This run uses the IHP SG13G2 PDK with a modified .lib file. The gates' delay, capacitance and power values were changed, so the results differ from those of the original IHP SG13G2. The other PDK files (.lef, .gds, wire RC) are unchanged.

<file path="config.mk">
export PLATFORM = ihp-sg13g2
export DESIGN_NAME = div_iter
export DESIGN_NICKNAME = d
export VERILOG_FILES = /design/src/rtl/div_iter.sv
export SDC_FILE = /design/constraint.sdc
export NUM_CORES = 1
export LEC_CHECK = 0
export BUFFER_PORTS_ARGS = -buffer_cell sg13g2_buf_2
export CORE_ASPECT_RATIO = 1.4
export CORE_MARGIN = 35
export CORE_UTILIZATION = 55
export DETAILED_ROUTE_END_ITERATION = 16
export LIB_FILES = /design/modified/sg13g2_stdcell_typ_1p20V_25C.lib
export PLACE_DENSITY = 0.81
export SLEW_MARGIN = 20
export SYNTH_ARGS = -nofsm -noshare
export SYNTH_HDL_FRONTEND = slang
export SYNTH_SLANG_ARGS = --single-unit
</file>
<file path="constraint.sdc">
create_clock -name clk -period 1.9 [get_ports clk]
set_input_delay 0.38 -clock clk [delete_from_list [all_inputs] [get_ports clk]]
set_output_delay 0.38 -clock clk [all_outputs]
set_load 0.02 [all_outputs]
</file>
<file path="src/rtl/div_iter.sv">
// div_iter: iterative radix-2 restoring divider, signed or unsigned.
// Define DIV_ZERO_FAST_EN to skip CALC when the divisor is zero.
module div_iter #(
    parameter int WIDTH = 32
) (
    input  logic             clk,
    input  logic             rst_n,
    input  logic             start,
    input  logic             signed_op,
    input  logic [WIDTH-1:0] dividend,
    input  logic [WIDTH-1:0] divisor,
    input  logic             flush,
    output logic             busy,
    output logic             valid,
    output logic [WIDTH-1:0] quotient,
    output logic [WIDTH-1:0] remainder,
    output logic             div_by_zero
);

    localparam int CW = $clog2(WIDTH);

    typedef enum logic [1:0] {
        IDLE,
        CALC,
        DONE
    } state_t;

    state_t state_q, state_d;

    logic [CW-1:0]    cnt_q;
    logic [WIDTH-1:0] rem_q, quo_q, dvs_q, dvnd_q;
    logic             neg_quo_q, neg_rem_q, zero_q;

    logic             accept, last, fast_zero;
    logic             a_neg, b_neg;
    logic [WIDTH-1:0] a_mag, b_mag;
    logic [WIDTH:0]   shifted, trial;
    logic [WIDTH-1:0] rem_nxt, quo_nxt;

    assign accept = (state_q == IDLE) && start && !flush;
    assign last   = (cnt_q == CW'(WIDTH - 1));
    assign busy   = (state_q == CALC);
    assign valid  = (state_q == DONE);

`ifdef DIV_ZERO_FAST_EN
    assign fast_zero = (divisor == '0);
`else
    assign fast_zero = 1'b0;
`endif

    assign a_neg = signed_op & dividend[WIDTH-1];
    assign b_neg = signed_op & divisor[WIDTH-1];
    assign a_mag = a_neg ? -dividend : dividend;
    assign b_mag = b_neg ? -divisor : divisor;

    // Trial subtract is one bit wider so its sign bit is the borrow.
    assign shifted = {rem_q, quo_q[WIDTH-1]};
    assign trial   = shifted - {1'b0, dvs_q};
    assign rem_nxt = trial[WIDTH] ? shifted[WIDTH-1:0] : trial[WIDTH-1:0];
    assign quo_nxt = {quo_q[WIDTH-2:0], ~trial[WIDTH]};

    always_ff @(posedge clk or negedge rst_n) begin
        if (!rst_n) state_q <= IDLE;
        else        state_q <= state_d;
    end

    always_comb begin
        state_d = state_q;
        if (flush) begin
            state_d = IDLE;
        end else begin
            case (state_q)
                IDLE:    if (start) state_d = fast_zero ? DONE : CALC;
                CALC:    if (last) state_d = DONE;
                DONE:    state_d = IDLE;
                default: state_d = IDLE;
            endcase
        end
    end

    always_ff @(posedge clk or negedge rst_n) begin
        if (!rst_n) begin
            cnt_q       <= '0;
            rem_q       <= '0;
            quo_q       <= '0;
            dvs_q       <= '0;
            dvnd_q      <= '0;
            neg_quo_q   <= 1'b0;
            neg_rem_q   <= 1'b0;
            zero_q      <= 1'b0;
            quotient    <= '0;
            remainder   <= '0;
            div_by_zero <= 1'b0;
        end else if (accept) begin
            cnt_q     <= '0;
            rem_q     <= '0;
            quo_q     <= a_mag;
            dvs_q     <= b_mag;
            dvnd_q    <= dividend;
            neg_quo_q <= a_neg ^ b_neg;
            neg_rem_q <= a_neg;
            zero_q    <= (divisor == '0);
            if (fast_zero) begin
                quotient    <= '1;
                remainder   <= dividend;
                div_by_zero <= 1'b1;
            end
        end else if (state_q == CALC && !flush) begin
            rem_q <= rem_nxt;
            quo_q <= quo_nxt;
            cnt_q <= cnt_q + CW'(1);
            if (last) begin
                div_by_zero <= zero_q;
                if (zero_q) begin
                    quotient  <= '1;
                    remainder <= dvnd_q;
                end else begin
                    quotient  <= neg_quo_q ? -quo_nxt : quo_nxt;
                    remainder <= neg_rem_q ? -rem_nxt : rem_nxt;
                end
            end
        end
    end

endmodule
</file>
<file path="ihp-sg13g2_excerpts/config.mk">
# Some lines of ihp-sg13g2/config.mk
# The design's config.mk overrides what is set with ?=.
export DONT_USE_CELLS += \
sg13g2_lgcp_1 \
sg13g2_sighold \
sg13g2_slgcp_1 \
sg13g2_dfrbp_2
export CORE_MARGIN ?= 17.5
export PLACE_DENSITY ?= 0.65
export MIN_ROUTING_LAYER    ?= Metal2
export MAX_ROUTING_LAYER    ?= Metal5
</file>
<file path="ihp-sg13g2_excerpts/tech.lef">
# Some lines of ihp-sg13g2/lef/sg13g2_tech.lef
LAYER Metal1
  TYPE ROUTING ;
  DIRECTION HORIZONTAL ;
  PITCH 0.42 ;
  WIDTH 0.16 ;
END Metal1
LAYER Metal2
  TYPE ROUTING ;
  DIRECTION VERTICAL ;
  PITCH 0.48 ;
  WIDTH 0.20 ;
END Metal2
LAYER Metal3
  TYPE ROUTING ;
  DIRECTION HORIZONTAL ;
  PITCH 0.42 ;
  WIDTH 0.20 ;
END Metal3
LAYER Metal4
  TYPE ROUTING ;
  DIRECTION VERTICAL ;
  PITCH 0.48 ;
  WIDTH 0.20 ;
END Metal4
LAYER Metal5
  TYPE ROUTING ;
  DIRECTION HORIZONTAL ;
  PITCH 0.42 ;
  WIDTH 0.20 ;
END Metal5
# Some lines of ihp-sg13g2/lef/sg13g2_stdcell.lef
SITE CoreSite
  CLASS CORE ;
  SIZE 0.48 BY 3.78 ;
END CoreSite
</file>
<file path="ihp-sg13g2_excerpts/setRC.tcl">
# Some lines of ihp-sg13g2/setRC.tcl
# kohm/um and pF/um, for estimates until the routed wires are extracted.
set_layer_rc -layer Metal2 -resistance 2.53519E-03 -capacitance 1.69121E-04
set_layer_rc -layer Metal3 -resistance 1.54329E-03 -capacitance 1.82832E-04
set_layer_rc -layer Metal4 -resistance 6.31424E-04 -capacitance 1.66454E-04
set_layer_rc -layer Metal5 -resistance 6.84051E-04 -capacitance 8.57431E-05
set_wire_rc -signal -resistance 2.07259E-03 -capacitance 1.73072E-04
set_wire_rc -clock -resistance 2.48603E-03 -capacitance 1.44812E-04
</file>
<file path="ihp-sg13g2_excerpts/modified/cells.lib">
/* modified .lib: these are not the original PDK's values */
/* Excerpt of the modified library that the flow read. It holds, for a selection of cell families,
   the type with the most instances after synthesis of the first run. Some cells of the worst setup
   path after layout of the first run are included. Delay tables are given for some arcs of that
   path, cut to the rows and columns near its slews and loads. Of an arc's conditions, only those
   that set its delay on the path are kept. The other tables are samples, cut to their first index
   points. Other cells, attributes and tables are omitted. */
/* /design/modified/sg13g2_stdcell_typ_1p20V_25C.lib (modified) */
library (sg13g2_stdcell_typ_1p20V_25C) {
  delay_model : table_lookup;
  capacitive_load_unit (1,pf);
  leakage_power_unit : "1pW";
  time_unit : "1ns";
  voltage_unit : "1V";
  nom_voltage : 1.2;
  power_lut_template (POWER_7x7ds1) {
    variable_1 : input_transition_time;
    variable_2 : total_output_net_capacitance;
  }
  lu_table_template (TIMING_DELAY_7x7ds1) {
    variable_1 : input_net_transition;
    variable_2 : total_output_net_capacitance;
  }
  power_lut_template (passive_POWER_7x1ds1) {
    variable_1 : input_transition_time;
  }
  cell (sg13g2_a21oi_1) {
    area : 9.072;
    cell_leakage_power : 78.9891;
    pin (Y) {
      direction : "output";
      function : "!((A1*A2)+B1)";
      timing () {
        related_pin : "A1";
        timing_sense : negative_unate;
        timing_type : combinational;
        cell_rise (TIMING_DELAY_7x7ds1) {
          index_1 ("0.0186, 0.0966");
          index_2 ("0.001, 0.0234");
          values ( \
            "0.0234551, 0.0893515", \
            "0.0363239, 0.105581" \
          );
        }
      }
    }
    pin (A1) {
      direction : "input";
      capacitance : 0.00244128;
      rise_capacitance : 0.0024186;
      fall_capacitance : 0.00246396;
    }
    pin (A2) {
      direction : "input";
      capacitance : 0.00247009;
      rise_capacitance : 0.00250761;
      fall_capacitance : 0.00243256;
    }
    pin (B1) {
      direction : "input";
      capacitance : 0.00233141;
      rise_capacitance : 0.00238853;
      fall_capacitance : 0.00227431;
    }
  }
  cell (sg13g2_and2_1) {
    area : 9.072;
    cell_leakage_power : 119.721;
    pin (X) {
      direction : "output";
      function : "(A*B)";
    }
    pin (A) {
      direction : "input";
      capacitance : 0.00256799;
      rise_capacitance : 0.00256981;
      fall_capacitance : 0.00256615;
    }
    pin (B) {
      direction : "input";
      capacitance : 0.00256148;
      rise_capacitance : 0.00261539;
      fall_capacitance : 0.00250757;
    }
  }
  cell (sg13g2_and2_2) {
    area : 10.8864;
    pin (X) {
      direction : "output";
      function : "(A*B)";
      timing () {
        related_pin : "A";
        timing_sense : positive_unate;
        timing_type : combinational;
        cell_rise (TIMING_DELAY_7x7ds1) {
          index_1 ("0.0186, 0.0966");
          index_2 ("0.001, 0.0468");
          values ( \
            "0.072231, 0.140718", \
            "0.104229, 0.173457" \
          );
        }
      }
    }
    pin (A) {
      direction : "input";
      capacitance : 0.00256403;
      rise_capacitance : 0.00256807;
      fall_capacitance : 0.00255998;
    }
    pin (B) {
      direction : "input";
      capacitance : 0.00257875;
      rise_capacitance : 0.00263752;
      fall_capacitance : 0.00251998;
    }
  }
  cell (sg13g2_buf_1) {
    area : 7.2576;
    cell_leakage_power : 135.69;
    pin (X) {
      direction : "output";
      function : "A";
    }
    pin (A) {
      direction : "input";
      capacitance : 0.00248973;
      rise_capacitance : 0.002522;
      fall_capacitance : 0.00245746;
    }
  }
  cell (sg13g2_buf_8) {
    area : 23.5872;
    pin (X) {
      direction : "output";
      function : "A";
      timing () {
        related_pin : "A";
        timing_sense : positive_unate;
        timing_type : combinational;
        cell_fall (TIMING_DELAY_7x7ds1) {
          index_1 ("0.0186, 0.0966, 0.174");
          index_2 ("0.001, 0.1872");
          values ( \
            "0.0416069, 0.0848654", \
            "0.0661307, 0.110188", \
            "0.0824584, 0.127944" \
          );
        }
      }
    }
    pin (A) {
      direction : "input";
      capacitance : 0.00942236;
      rise_capacitance : 0.00957974;
      fall_capacitance : 0.00926499;
    }
  }
  cell (sg13g2_dfrbpq_1) {
    area : 48.9888;
    cell_leakage_power : 520.726;
    pin (Q) {
      direction : "output";
      function : "IQ";
      timing () {
        related_pin : "CLK";
        timing_sense : non_unate;
        timing_type : rising_edge;
        cell_fall (TIMING_DELAY_7x7ds1) {
          index_1 ("0.0186, 0.0966");
          index_2 ("0.001, 0.0234, 0.039");
          values ( \
            "0.0941138, 0.127562, 0.148676", \
            "0.117055, 0.15058, 0.171778" \
          );
        }
      }
    }
    pin (CLK) {
      direction : "input";
      capacitance : 0.00235423;
      rise_capacitance : 0.00252395;
      fall_capacitance : 0.00215622;
      internal_power () {
        rise_power (passive_POWER_7x1ds1) {
          index_1 ("0.0186, 0.0966, 0.174");
          values ( \
            "0.0160179, 0.0154577, 0.015496" \
          );
        }
      }
    }
    pin (D) {
      direction : "input";
      capacitance : 0.00120668;
      rise_capacitance : 0.0011981;
      fall_capacitance : 0.00121526;
    }
    pin (RESET_B) {
      direction : "input";
      capacitance : 0.00432366;
      rise_capacitance : 0.0043321;
      fall_capacitance : 0.00431662;
    }
    ff (IQ,IQN) {
      clear : "RESET_B'";
      clocked_on : "CLK";
      next_state : "D";
    }
  }
  cell (sg13g2_inv_1) {
    area : 5.4432;
    cell_leakage_power : 57.3329;
    pin (Y) {
      direction : "output";
      function : "!(A)";
      timing () {
        related_pin : "A";
        timing_sense : negative_unate;
        timing_type : combinational;
        cell_fall (TIMING_DELAY_7x7ds1) {
          index_1 ("0.0186, 0.0966, 0.174");
          index_2 ("0.001, 0.0234, 0.039");
          values ( \
            "0.012328, 0.0447319, 0.066097", \
            "0.0246042, 0.073067, 0.0963988", \
            "0.0312522, 0.0941749, 0.121627" \
          );
        }
      }
    }
    pin (A) {
      direction : "input";
      capacitance : 0.00286745;
      rise_capacitance : 0.0029192;
      fall_capacitance : 0.00281571;
    }
  }
  cell (sg13g2_mux2_1) {
    area : 18.144;
    cell_leakage_power : 270.973;
    pin (X) {
      direction : "output";
      function : "(!S*A0)+(S*A1)";
      timing () {
        related_pin : "A0";
        timing_sense : positive_unate;
        timing_type : combinational;
        cell_rise (TIMING_DELAY_7x7ds1) {
          index_1 ("0.0186, 0.0966, 0.174");
          index_2 ("0.001, 0.0234, 0.039");
          values ( \
            "0.0443246, 0.0839456, 0.10885", \
            "0.0642493, 0.104057, 0.129016", \
            "0.0778078, 0.118117, 0.143155" \
          );
        }
      }
    }
    pin (A0) {
      direction : "input";
      capacitance : 0.00289177;
      rise_capacitance : 0.00293593;
      fall_capacitance : 0.0028476;
    }
    pin (A1) {
      direction : "input";
      capacitance : 0.00299999;
      rise_capacitance : 0.00304398;
      fall_capacitance : 0.00295601;
    }
    pin (S) {
      direction : "input";
      capacitance : 0.00525232;
      rise_capacitance : 0.00530045;
      fall_capacitance : 0.00520419;
    }
  }
  cell (sg13g2_nand2_1) {
    area : 7.2576;
    cell_leakage_power : 56.0595;
    pin (Y) {
      direction : "output";
      function : "!(A*B)";
      internal_power () {
        related_pin : "B";
        rise_power (POWER_7x7ds1) {
          index_1 ("0.0186, 0.0966, 0.174");
          index_2 ("0.001, 0.0234, 0.039");
          values ( \
            "0.00164961, 0.00177438, 0.00175351", \
            "0.0015206, 0.00165926, 0.00166365", \
            "0.00161898, 0.00160711, 0.00163849" \
          );
        }
      }
    }
    pin (A) {
      direction : "input";
      capacitance : 0.00303023;
      rise_capacitance : 0.00307402;
      fall_capacitance : 0.00298643;
    }
    pin (B) {
      direction : "input";
      capacitance : 0.00312703;
      rise_capacitance : 0.00325083;
      fall_capacitance : 0.00300321;
    }
  }
  cell (sg13g2_nand3_1) {
    area : 9.072;
    pin (Y) {
      direction : "output";
      function : "!(A*B*C)";
      timing () {
        related_pin : "C";
        timing_sense : negative_unate;
        timing_type : combinational;
        cell_fall (TIMING_DELAY_7x7ds1) {
          index_1 ("0.0186, 0.0966");
          index_2 ("0.001, 0.0234");
          values ( \
            "0.0440063, 0.148235", \
            "0.0638275, 0.172298" \
          );
        }
      }
    }
    pin (A) {
      direction : "input";
      capacitance : 0.00302376;
      rise_capacitance : 0.00306153;
      fall_capacitance : 0.00298599;
    }
    pin (B) {
      direction : "input";
      capacitance : 0.00315996;
      rise_capacitance : 0.00327066;
      fall_capacitance : 0.00304927;
    }
    pin (C) {
      direction : "input";
      capacitance : 0.00312813;
      rise_capacitance : 0.00325526;
      fall_capacitance : 0.00300099;
    }
  }
  cell (sg13g2_nor2_1) {
    area : 7.2576;
    cell_leakage_power : 53.071;
    pin (Y) {
      direction : "output";
      function : "!(A+B)";
    }
    pin (A) {
      direction : "input";
      capacitance : 0.00261498;
      rise_capacitance : 0.00259047;
      fall_capacitance : 0.00263949;
    }
    pin (B) {
      direction : "input";
      capacitance : 0.00251039;
      rise_capacitance : 0.00257378;
      fall_capacitance : 0.00244699;
    }
  }
  cell (sg13g2_nor4_2) {
    area : 21.7728;
    pin (Y) {
      direction : "output";
      function : "!(A+B+C+D)";
      timing () {
        related_pin : "B";
        timing_sense : negative_unate;
        timing_type : combinational;
        cell_rise (TIMING_DELAY_7x7ds1) {
          index_1 ("0.0186, 0.0966, 0.174");
          index_2 ("0.001, 0.0468, 0.078");
          values ( \
            "0.0595851, 0.213477, 0.316805", \
            "0.0737923, 0.228428, 0.331963", \
            "0.083039, 0.24032, 0.344073" \
          );
        }
      }
    }
    pin (A) {
      direction : "input";
      capacitance : 0.00495264;
      rise_capacitance : 0.00489542;
      fall_capacitance : 0.00500984;
    }
    pin (B) {
      direction : "input";
      capacitance : 0.00491676;
      rise_capacitance : 0.00490184;
      fall_capacitance : 0.00493167;
    }
    pin (C) {
      direction : "input";
      capacitance : 0.00487797;
      rise_capacitance : 0.00490213;
      fall_capacitance : 0.00485381;
    }
    pin (D) {
      direction : "input";
      capacitance : 0.00475921;
      rise_capacitance : 0.00491806;
      fall_capacitance : 0.00460036;
    }
  }
  cell (sg13g2_o21ai_1) {
    area : 9.072;
    cell_leakage_power : 101.312;
    pin (Y) {
      direction : "output";
      function : "!((A1+A2)*B1)";
      timing () {
        related_pin : "A2";
        timing_sense : negative_unate;
        timing_type : combinational;
        cell_rise (TIMING_DELAY_7x7ds1) {
          index_1 ("0.0186, 0.0966, 0.174");
          index_2 ("0.001, 0.0234");
          values ( \
            "0.0532203, 0.196891", \
            "0.0799866, 0.229313", \
            "0.0987732, 0.260983" \
          );
        }
      }
      internal_power () {
        related_pin : "B1";
        rise_power (POWER_7x7ds1) {
          index_1 ("0.0186, 0.0966");
          index_2 ("0.001, 0.0234");
          values ( \
            "0.00179519, 0.00233957", \
            "0.00163261, 0.00208938" \
          );
        }
      }
    }
    pin (A1) {
      direction : "input";
      capacitance : 0.00397843;
      rise_capacitance : 0.00408773;
      fall_capacitance : 0.00386913;
    }
    pin (A2) {
      direction : "input";
      capacitance : 0.00394191;
      rise_capacitance : 0.0041625;
      fall_capacitance : 0.00372132;
    }
    pin (B1) {
      direction : "input";
      capacitance : 0.00378736;
      rise_capacitance : 0.00389355;
      fall_capacitance : 0.00368118;
    }
  }
  cell (sg13g2_or2_1) {
    area : 9.072;
    cell_leakage_power : 72.3838;
    pin (X) {
      direction : "output";
      function : "(A+B)";
    }
    pin (A) {
      direction : "input";
      capacitance : 0.00190094;
      rise_capacitance : 0.00189366;
      fall_capacitance : 0.00190821;
    }
    pin (B) {
      direction : "input";
      capacitance : 0.00176878;
      rise_capacitance : 0.0018087;
      fall_capacitance : 0.00172886;
    }
  }
  cell (sg13g2_or4_1) {
    area : 14.5152;
    pin (X) {
      direction : "output";
      function : "(A+B+C+D)";
      timing () {
        related_pin : "C";
        timing_sense : positive_unate;
        timing_type : combinational;
        cell_fall (TIMING_DELAY_7x7ds1) {
          index_1 ("0.0186, 0.0966");
          index_2 ("0.001, 0.0234, 0.039");
          values ( \
            "0.141302, 0.214945, 0.250471", \
            "0.163085, 0.237272, 0.272653" \
          );
        }
      }
    }
    pin (A) {
      direction : "input";
      capacitance : 0.00199264;
      rise_capacitance : 0.00200279;
      fall_capacitance : 0.0019825;
    }
    pin (B) {
      direction : "input";
      capacitance : 0.00192281;
      rise_capacitance : 0.00194983;
      fall_capacitance : 0.00189579;
    }
    pin (C) {
      direction : "input";
      capacitance : 0.00189758;
      rise_capacitance : 0.00193683;
      fall_capacitance : 0.00185833;
    }
    pin (D) {
      direction : "input";
      capacitance : 0.00183436;
      rise_capacitance : 0.00191466;
      fall_capacitance : 0.00175407;
    }
  }
  cell (sg13g2_xnor2_1) {
    area : 14.5152;
    cell_leakage_power : 192.819;
    pin (Y) {
      direction : "output";
      function : "!(A^B)";
    }
    pin (A) {
      direction : "input";
      capacitance : 0.0047223;
      rise_capacitance : 0.00475018;
      fall_capacitance : 0.00469442;
    }
    pin (B) {
      direction : "input";
      capacitance : 0.00427418;
      rise_capacitance : 0.00429207;
      fall_capacitance : 0.00425629;
    }
  }
  cell (sg13g2_xor2_1) {
    area : 14.5152;
    pin (X) {
      direction : "output";
      function : "(A^B)";
      timing () {
        related_pin : "B";
        timing_sense : positive_unate;
        timing_type : combinational;
        when : "!A";
        cell_fall (TIMING_DELAY_7x7ds1) {
          index_1 ("0.0186, 0.0966");
          index_2 ("0.001, 0.0234, 0.039");
          values ( \
            "0.0591041, 0.103569, 0.129259", \
            "0.0818899, 0.12741, 0.153319" \
          );
        }
      }
    }
    pin (A) {
      direction : "input";
      capacitance : 0.00482603;
      rise_capacitance : 0.00488347;
      fall_capacitance : 0.00476858;
    }
    pin (B) {
      direction : "input";
      capacitance : 0.00431391;
      rise_capacitance : 0.00438209;
      fall_capacitance : 0.00424574;
    }
  }
}
</file>
(results with the modified .lib)
; ---- The excerpt's cells in the synthesized netlist of the first run
[synth_cells_by_type]
columns = lib_cell, count, total_area_um2
row1 = nand2_1, 231, 1676.5
row2 = o21ai_1, 217, 1968.6
row3 = dfrbpq_1, 203, 9944.7
row4 = buf_1, 161, 1168.5
row5 = inv_1, 115, 626.0
row6 = nor2_1, 107, 776.6
row7 = xnor2_1, 101, 1466.0
row8 = a21oi_1, 88, 798.3
row9 = xor2_1, 79, 1146.7
row10 = mux2_1, 63, 1143.1
row11 = nand3_1, 46, 417.3
row12 = and2_1, 31, 281.2
row13 = or2_1, 23, 208.7
row14 = or4_1, 13, 188.7
row15 = nor4_2, 7, 152.4
row16 = buf_8, 3, 70.8
row17 = types not in the excerpt (19), 423, 4691.6
row18 = total, 1911, 26725.7

; ---- Cell delays on the worst setup path of the routed design of the first run
; Loads are pin plus wire capacitance. Wire resistance can move a delay away from a plain table lookup.
[layout_path_start]
path_kind = reg-to-reg
launch_clock_arrival_ns = 0.1931
[layout_path_arcs]
columns = lib_cell, arc, edges, input_wire_delay_ns, input_slew_ns, fanout, load_pF, cell_delay_ns
row1 = dfrbpq_1, CLK -> Q, rise -> fall, 0.0000, 0.0168, 2, 0.0180, 0.1187
row2 = xor2_1, B -> X, fall -> fall, 0.0004, 0.0386, 1, 0.0057, 0.0743
row3 = nor4_2, B -> Y, fall -> rise, 0.0000, 0.0416, 1, 0.0054, 0.0787
row4 = buf_2, A -> X, rise -> rise, 0.0001, 0.0614, 2, 0.0103, 0.0600
row5 = and2_1, A -> X, rise -> rise, 0.0001, 0.0221, 2, 0.0089, 0.0811
row6 = buf_1, A -> X, rise -> rise, 0.0001, 0.0427, 1, 0.0034, 0.0442
row7 = inv_1, A -> Y, rise -> fall, 0.0000, 0.0162, 2, 0.0076, 0.0213
row8 = or4_1, C -> X, fall -> fall, 0.0001, 0.0175, 5, 0.0190, 0.1999
row9 = and3_2, C -> X, fall -> fall, 0.0002, 0.0816, 4, 0.0222, 0.1286
row10 = buf_8, A -> X, fall -> fall, 0.0002, 0.0442, 4, 0.0209, 0.0543
row11 = o21ai_1, A1 -> Y, fall -> rise, 0.0003, 0.0158, 2, 0.0074, 0.1005
row12 = nand4_1, A -> Y, rise -> fall, 0.0001, 0.0968, 2, 0.0102, 0.1233
row13 = nor4_2, B -> Y, fall -> rise, 0.0001, 0.1148, 2, 0.0099, 0.1060
row14 = and2_2, A -> X, rise -> rise, 0.0001, 0.0806, 3, 0.0205, 0.1267
row15 = nand4_1, D -> Y, rise -> fall, 0.0008, 0.0517, 1, 0.0034, 0.0873
row16 = buf_2, A -> X, fall -> fall, 0.0000, 0.0651, 2, 0.0175, 0.0692
row17 = o21ai_1, A2 -> Y, fall -> rise, 0.0002, 0.0262, 2, 0.0134, 0.1357
row18 = buf_1, A -> X, rise -> rise, 0.0003, 0.1478, 1, 0.0051, 0.0719
row19 = nand3_1, C -> Y, rise -> fall, 0.0000, 0.0229, 1, 0.0054, 0.0654
row20 = nand4_1, A -> Y, fall -> rise, 0.0000, 0.0633, 1, 0.0024, 0.0356
[layout_path_end]
arrival_ns = 1.9790
required_ns = 2.0211
setup_slack_ns = 0.0422

(results with the modified .lib)
==> results.yml, run 1 <==
outcome:
  status: "completed"
timing:
  setup_tns_ps: 0
  slew_headroom_pct: 86.28
  hold_viol: 0
  min_period_ps: 1858
  worst_pin_slew_ps: 343.9
  worst_hold_slack_ps: 165.5
  post-route-period-util_pct: 97.78
  setup_violations: 0
  fmax_ghz: 0.5383
  rsz0062_at_grt: "true"
  drv_fanout: 0
  slew_violations: 0
  finClkSkew_ps: 9.421
synthesis:
  yosysSeqAreaShare_pct: 37.21
  ys_warn_count: 1
  syn_avg_cell_area_um2: 13.99
  synthesis.nets: 1980
  synth_seq_cells: 203
  synth_area_um2: 26730
  synth_cell_types: 35
  postSynthCellCount: 1911
  ys.flop_type: "dfrbpq_1"
cts:
  tritoncts: "built"
  htree_levels: 2
  clock_path_buffers: 3
  holdBufCountCts: 0
  clk_pin_slew_worst_paths_ps: 20
  numCtsBuffers: 31
  clk_latency_ps: 200
  cts_root_buffer: "buf_8"
  cts.sinks: 203
flow_run:
  maxCapViolations: 0
placed_design:
  gp_congestion: 0.5327
  post-dp-hpwl_mm: 49.17
  port_buffers: 135
grt:
  grt_pass1_wl_mm: 91.23
  grt_start_max_net_pins: 9
  antenna_found_initial: 0
  grt_pass1_vias: 13380
  grt_usage_pct: 9.014
  grt-ovfl-total: 0
critical_path:
  cp.arrival_ps: 1980
  critPathLaunch: "rem_q[22]"
  setup.worst_path.class: "reg2reg"
  critical_path_required_ps: 2020
  worstSetupStartpointType: "flop"
  crit_fanout: 5
  r2r_start: "rem_q[22]"
  cp-end-kind: "flop"
routing:
  wirelength_mm: 60.32
  wl_per_cell_um: 27.58
  avgViaCountPerCell: 6.565
  drt-pass1-iter-count: 5
  drtIter0Drc: 1313
  drcViolationCount: 0
  postRouteAntennaNets: 0
  num_vias: 14360
layout:
  mostFrequentLayoutCells: "buf_1, nand2_1, o21ai_1"
  fill_cells: 2469
  nNetsFinal: 2255
  antenna_cells: 0
  final_common_cell: "buf_1"
  drive_above_1_share_pct: 11.48
  syn2layout_area_growth_pct: 12.63
die:
  num_io_pins: 136
  start_util_pct: 55.83
  fp-row-count: 68
  die_h_um: 330.8
  fp.dieW_um: 256.3
  taps: 0
  core_um2: 47870
  die-area_um2: 84800
pwr:
  power.leakage_nw: 1307
  p_per_area_nw_per_um2: 528.7
  vdd_ir_drop_max_mv: 24.62
hold_path:
  min_from: "quotient[12]"
  hp-class: "reg2reg"
[path summary, 6_finish.rpt]
check                                      to  slack, ps  cells after the start
min in group asynchronous           quo_q[29]        420                      2
worst max-delay path            remainder[26]         40                     19
worst min-delay path             quotient[12]        170                      2
max in group asynchronous            dvs_q[5]       1050                      5
worst min register to register   quotient[12]        170                      2
worst max register to register  remainder[26]         40                     19
[state kept, by name (all words and copies together), names as in the netlist]
| signal | cells |
|---|---|
| dvnd_q | 32 |
| quo_q | 32 |
| dvs_q | 32 |
| neg_quo_q | 1 |
| state_q | 2 |
| rem_q | 32 |
| cnt_q | 5 |
| div_by_zero | 1 |
| remainder | 32 |
| zero_q | 1 |
| quotient | 32 |
| neg_rem_q | 1 |
[kinds of logic (layout without fill, tap and decap cells)]
logic type	after synthesis	after routing	synth area share, %
buffers and inverters	337	613	9.505
muxes	63	63	4.277
DFF	203	203	37.21
xor gates and xnor gates	180	180	9.776
AOI/OAI and AO/OA	423	423	15.80
and+or+nand+nor	705	705	23.44
[repair_timing]
action,4_1_cts,5_1_grt
endpoints found under the hold margin,0,0
setup buffers,0,33
endpoints found under the setup margin,0,28
gates resized for setup,0,44
[metrics by stage]
| stage | utilization [%] | power (mW) | instance area, um2 | instances | setup slack (ps) |
|---|---|---|---|---|---|
| finish | 62.88 | 15.91 | 30100 | 2187 | 42.18 |
| global route | 62.88 | 16.38 | 30100 | 2187 | -76.87 |
| CTS | 62.01 | 15.80 | 29690 | 2154 | 0.7183 |
| detailed placement | 59.09 | 12.39 | 28290 | 2120 | -15.17 |
| global placement | 59.09 | 12.29 | 28290 | 2120 | -33.23 |
| floorplan | - | 11.76 | 26730 | 1911 | 66.40 |
[cell usage after synthesis, types with 46 or more instances]
master / number / area [um2]
a21oi_1: 88 / 798.3
a22oi_1: 59 / 640.1
buf_1: 161 / 1168
dfrbpq_1: 203 / 9945
inv_1: 115 / 626.0
mux2_1: 63 / 1143
nand2_1: 231 / 1677
nand2b_1: 50 / 453.6
nand3_1: 46 / 417.3
nor2_1: 107 / 776.6
nor3_1: 47 / 426.4
o21ai_1: 217 / 1969
xnor2_1: 101 / 1466
xor2_1: 79 / 1147
[critical path, stage by stage, from the launching register on]
cell      delay, ps
dfrbpq_1        120
xor2_1           70
nor4_2           80
buf_2            60
and2_1           80
buf_1            40
inv_1            20
or4_1           200
and3_2          130
buf_8            50
o21ai_1         100
nand4_1         120
nor4_2          110
and2_2          130
nand4_1          90
buf_2            70
o21ai_1         140
buf_1            70
nand3_1          70
nand4_1          40
[final cells by class]
| class | count | area [um2] | share of cell area (%) |
|---|---|---|---|
| multi-input cells | 1371 | 14350 | 47.66 |
| flip-flops and latches | 203 | 9961 | 33.09 |
| inverters | 116 | 640.5 | 2.128 |
| repair buffers | 463 | 3754 | 12.47 |
| clock buffers | 33 | 1388 | 4.611 |
| clock inverters | 1 | 10.89 | 0.03616 |
[report_power, final]
part	internal (mW)	switching (mW)
combinational	1.43	1.51
clock	2.17	1.22
sequential	9.24	0.337
total	12.8	3.07
[metal layers]
metal	wire, um	part of all wire (%)	track usage [%]
Metal2	31680	53	24.32
Metal3	23840	40	12.51
Metal4	4803	8.0	0.5545
Metal5	0	0	0
Note: power is estimated with default switching activity, not from simulation.
==> run 2, diff against run 1 <==
--- a/config.mk
+++ b/config.mk
@@ -8,11 +8,13 @@
 export BUFFER_PORTS_ARGS = -buffer_cell sg13g2_buf_2
 export CORE_ASPECT_RATIO = 1.4
 export CORE_MARGIN = 35
-export CORE_UTILIZATION = 55
+export CORE_UTILIZATION = 56
+export CTS_BUF_LIST = sg13g2_buf_8
 export DETAILED_ROUTE_END_ITERATION = 16
 export LIB_FILES = /design/modified/sg13g2_stdcell_typ_1p20V_25C.lib
-export PLACE_DENSITY = 0.81
+export PLACE_DENSITY = 0.83
 export SLEW_MARGIN = 20
 export SYNTH_ARGS = -nofsm -noshare
 export SYNTH_HDL_FRONTEND = slang
 export SYNTH_SLANG_ARGS = --single-unit
+export TNS_END_PERCENT = 30
(results with the modified .lib)
==> results.yml, run 2 (synthesized netlist as in run 1, its figures left out) <==
cts:
  tritoncts: "built"
  clock_path_buffers: 3
  clk_pin_slew_worst_paths_ps: 20
  htree_levels: 2
  cts.sinks: 203
  clk_latency_ps: 180
  cts_root_buffer: "buf_8"
  numCtsBuffers: 31
hold_path:
  hp-class: "reg2reg"
  hold_depth: 2
  min_from: "quotient[24]"
layout:
  nNetsFinal: 2253
  final_common_cell: "buf_1"
  mostFrequentLayoutCells: "buf_1, nand2_1, o21ai_1"
  final_cells: 2185
  fill_cells: 2450
  antenna_cells: 0
  syn2layout_area_growth_pct: 10.05
  drive_above_1_share_pct: 11.08
die:
  fp-row-count: 67
  fp.dieW_um: 254.6
  num_io_pins: 136
  die_h_um: 328.5
  start_util_pct: 57.26
  core_um2: 46680
  die-area_um2: 83650
  taps: 0
critical_path:
  critPathLaunch: "rem_q[19]"
  cp-end-kind: "flop"
  reg2reg_depth: 20
  setup.worst_path.class: "reg2reg"
  worstSetupStartpointType: "flop"
  r2r_start: "rem_q[19]"
  r2r_slack_ps: 40
  cp.arrival_ps: 1960
  crit_fanout: 5
  critical_path_required_ps: 2000
timing:
  hold_viol: 0
  rsz0062_at_grt: "true"
  setup_violations: 0
  finClkSkew_ps: 10.80
  drv_fanout: 0
  slew_violations: 0
  post-route-period-util_pct: 97.74
  worst_hold_slack_ps: 164.6
  worst_pin_slew_ps: 503.4
  slew_headroom_pct: 79.92
  min_period_ps: 1857
  fmax_ghz: 0.5385
routing:
  avgViaCountPerCell: 6.714
  drcViolationCount: 0
  wl_per_cell_um: 27.71
  wirelength_mm: 60.55
  drtIter0Drc: 1165
  postRouteAntennaNets: 0
  drt-pass1-iter-count: 5
  num_vias: 14670
pwr:
  p_seq_share_pct: 64.9
  internal-power_mw: 11.85
  p_per_area_nw_per_um2: 501.1
  swShare_pct: 19.61
  combPwrFrac_pct: 20.0
  p_sw_mw: 2.890
  vdd_ir_drop_max_mv: 16.89
  clkPwrFrac_pct: 15.1
  power.leakage_nw: 1248
placed_design:
  post-dp-hpwl_mm: 49.45
  port_buffers: 135
  gp_congestion: 0.5203
  dp_cells: 2128
grt:
  grt_pass1_vias: 13330
  grt-ovfl-total: 0
  antenna_found_initial: 0
  grt_usage_pct: 9.067
  grt_start_max_net_pins: 9
  grt_pass1_wl_mm: 91.36
outcome:
  status: "completed"
flow_run:
  maxCapViolations: 0
## run 2: cell type report
cell class / count / area, um2 / share of cell area, %
flip-flops and latches: 203 / 9954 / 33.84
clock buffers: 33 / 778.4 / 2.646
clock inverters: 1 / 10.89 / 0.03701
multi-input cells: 1371 / 14350 / 48.79
repair buffers: 461 / 3685 / 12.53
inverters: 116 / 635.0 / 2.159
## run 2: timing repair
action | CTS | global route
resized for setup | 0 | 37
endpoints found under the setup margin | 0 | 32
setup buffers | 0 | 23
hold buffers | 0 | 0
## run 2: critical path, stage by stage (launching register included)
cell and delay [ps]:
dfrbpq_2 120, xor2_1 70, nor4_2 80, buf_2 70, and2_1 90, nand4_1 90, buf_2 70, and3_2 100
buf_2 60, and4_1 80, o21ai_1 120, nand4_1 100, buf_2 70, nor4_2 90, and2_2 140, nand4_1 90
buf_2 70, buf_8 50, o21ai_1 90, mux2_1 100, nand3_1 30
## run 2: per-layer routing
layer / wire, um / up-vias / track usage (%)
Metal5: 22 / - / 0
Metal4: 4779 / 7 / 0.2802
Metal3: 24050 / 733 / 12.85
Metal2: 31700 / 6787 / 24.35
Metal1: - / 7142 / -
## run 2: power groups by stage
stage / sequential [mW] / clock (mW) / combinational, mW
after detailed placement: 9.59 / 0 / 2.81
after global routing: 9.60 / 2.39 / 3.21
final: 9.56 / 2.23 / 2.95
after floorplan: 9.39 / 0 / 2.37
after global placement: 9.57 / 0 / 2.72
after CTS: 9.55 / 2.23 / 2.83
## run 2: final timing paths
check	endpoint
setup / recovery	remainder[28]
hold / removal	quotient[24]
setup reg to reg	remainder[28]
hold reg to reg	quotient[24]
max in group asynchronous	remainder[1]
min in group asynchronous	state_q[0]
## run 2: stage by stage
step | setup TNS [ps] | area [um2] | util, % | setup WS, ps | power, mW
2_1_floorplan | 0 | 26730 | - | 66.40 | 11.76
3_3_place_gp | -11.73 | 28300 | 60.62 | -11.73 | 12.30
3_5_place_dp | -51.77 | 28300 | 60.62 | -45.27 | 12.40
4_1_cts | 0 | 29090 | 62.31 | 11.06 | 14.61
5_1_grt | -1205 | 29420 | 63.01 | -96.65 | 15.20
6_report | 0 | 29420 | 63.01 | 42.96 | 14.74
==> run 3, diff against run 2 <==
--- a/config.mk
+++ b/config.mk
@@ -6,8 +6,8 @@
 export NUM_CORES = 1
 export LEC_CHECK = 0
 export BUFFER_PORTS_ARGS = -buffer_cell sg13g2_buf_2
-export CORE_ASPECT_RATIO = 1.4
-export CORE_MARGIN = 35
+export CORE_ASPECT_RATIO = 0.6
+export CORE_MARGIN = 25
 export CORE_UTILIZATION = 56
 export CTS_BUF_LIST = sg13g2_buf_8
 export DETAILED_ROUTE_END_ITERATION = 16
(results with the modified .lib)
==> results.yml, run 3 (synthesized netlist as in run 1, its figures left out) <==
cts:
  clk_latency_ps: 180
  cts.sinks: 203
  cts_root_buffer: "buf_8"
  htree_levels: 2
  clk_pin_slew_worst_paths_ps: 20
  clock_path_buffers: 3
  numCtsBuffers: 31
  tritoncts: "built"
pwr:
  totalPowerFinal_mw: 15.03
  vdd_ir_drop_max_mv: 10.08
  power.leakage_nw: 1249
  p_per_area_nw_per_um2: 506.7
die:
  fp-row-count: 44
  start_util_pct: 57.13
  die-area_um2: 72790
  fp.dieW_um: 332.0
  core_um2: 46780
  taps: 0
  die_h_um: 219.2
  num_io_pins: 136
routing:
  drcViolationCount: 0
  wl_per_cell_um: 30.14
  drt-pass1-iter-count: 5
  avgViaCountPerCell: 6.712
  num_vias: 14750
  postRouteAntennaNets: 0
  wirelength_mm: 66.26
  drtIter0Drc: 1104
timing:
  rsz0062_at_grt: "true"
  setup_ws_ps: -106.4
  worst_pin_slew_ps: 329.2
  min_period_ps: 2006
  slew_violations: 0
  setup_tns_ps: -301.1
  setup_violations: 7
  slew_headroom_pct: 86.87
  fmax_ghz: 0.4984
  post-route-period-util_pct: 105.6
  drv_fanout: 0
  worst_hold_slack_ps: 164.7
  finClkSkew_ps: 15.00
  hold_viol: 0
layout:
  antenna_cells: 0
  drive_above_1_share_pct: 11.83
  syn2layout_area_growth_pct: 10.94
  finish.instance_area_um2: 29650
  post-route-util_pct: 63.38
  nNetsFinal: 2266
  final_common_cell: "buf_1"
  mostFrequentLayoutCells: "buf_1, nand2_1, o21ai_1"
critical_path:
  r2r_start: "rem_q[14]"
  timing.critical_path.mode_cell: "buf_1"
  critPathLaunch: "rem_q[14]"
  path_cells: "nor2b_1 > nor2_1 > a221oi_1 > nand2_2 > or4_1 > buf_1 > and3_2 > o21ai_1 > nand4_1 > buf_1 > nor4_2 > and2_2 > nand4_1 > buf_4 > buf_1 > o21ai_1 > mux2_1 > nand3_1"
  cp.arrival_ps: 2100
  reg2reg_depth: 18
  critical_path_buf_inv_count: 4
  cpPeakStageDelay_ps: 210
  cp-end-kind: "flop"
  cp_top_family: "simple AND/OR/NAND/NOR gates"
  cp_slowest_cell: "or4_1"
  setup.worst_path.class: "reg2reg"
  cp.depth: 18
  crit_fanout: 8
  critical_path_required_ps: 2000
  worstSetupStartpointType: "flop"
outcome:
  violations: "setup timing"
  status: "complete, but fails checks"
flow_run:
  maxCapViolations: 0
grt:
  grt-ovfl-total: 0
  grt_pass1_wl_mm: 99.62
  antenna_found_initial: 0
  grt_pass1_vias: 14430
  grt_start_max_net_pins: 9
  grt_usage_pct: 11.35
hold_path:
  hold_depth: 2
  hp-class: "reg2reg"
  min_from: "quotient[16]"
placed_design:
  gp_congestion: 0.5357
  port_buffers: 135
  place_area_um2: 28210
  post-dp-hpwl_mm: 53.15
run 3: changes by cell type in the layout (fill, tap and decap cells not counted), sizes merged:
cell	change
buf	+13
run 3: worst register-to-register path: stages, from the launching register on:
cell and delay [ps]:
dfrbpq_1 170, nor2b_1 100, nor2_1 30, a221oi_1 120, nand2_2 80, or4_1 210
buf_1 50, and3_2 100, o21ai_1 120, nand4_1 130, buf_1 70, nor4_2 100
and2_2 130, nand4_1 120, buf_4 80, buf_1 50, o21ai_1 130, mux2_1 120
nand3_1 30
run 3: stage by stage:
step,setup WS [ps],instances
after detailed placement,-62.88,2111
after global routing,-183.8,2198
after floorplan,66.40,1911
after CTS,5.702,2156
final,-106.4,2198
after global placement,-74.48,2111
run 3: final timing paths:
kind / to / slack (ps)
max: remainder[28] / -110
min: quotient[16] / 160
max reg2reg: remainder[28] / -110
min reg2reg: quotient[16] / 160
max in group asynchronous: dvnd_q[5] / 970
min in group asynchronous: neg_quo_q / 400
run 3: repair_timing:
item	in CTS	in global routing
hold buffers	0	0
setup buffers	11	44
resized for setup	4	45
pin swaps	9	55
setup endpoints to repair	5	44
run 3: per-layer routing:
layer / wire length, um / track usage [%] / up-vias
Metal5: 223 / 0.06045 / -
Metal4: 4155 / 0.5106 / 20
Metal3: 31900 / 20.09 / 735
Metal2: 29970 / 25.27 / 6826
Metal1: - / - / 7172
run 3: power by group:
part / internal [mW] / switching [mW]
clock network: 1.20 / 1.09
registers: 9.23 / 0.353
logic: 1.47 / 1.67
run 3: final cells by class:
type | count | area (um2)
clock buffer | 33 | 778.4
clock inverter | 1 | 10.89
fill | 2407 | 17130
inverter | 116 | 636.9
multi-input combinational | 1371 | 14430
sequential | 203 | 9956
timing repair buffer | 474 | 3845
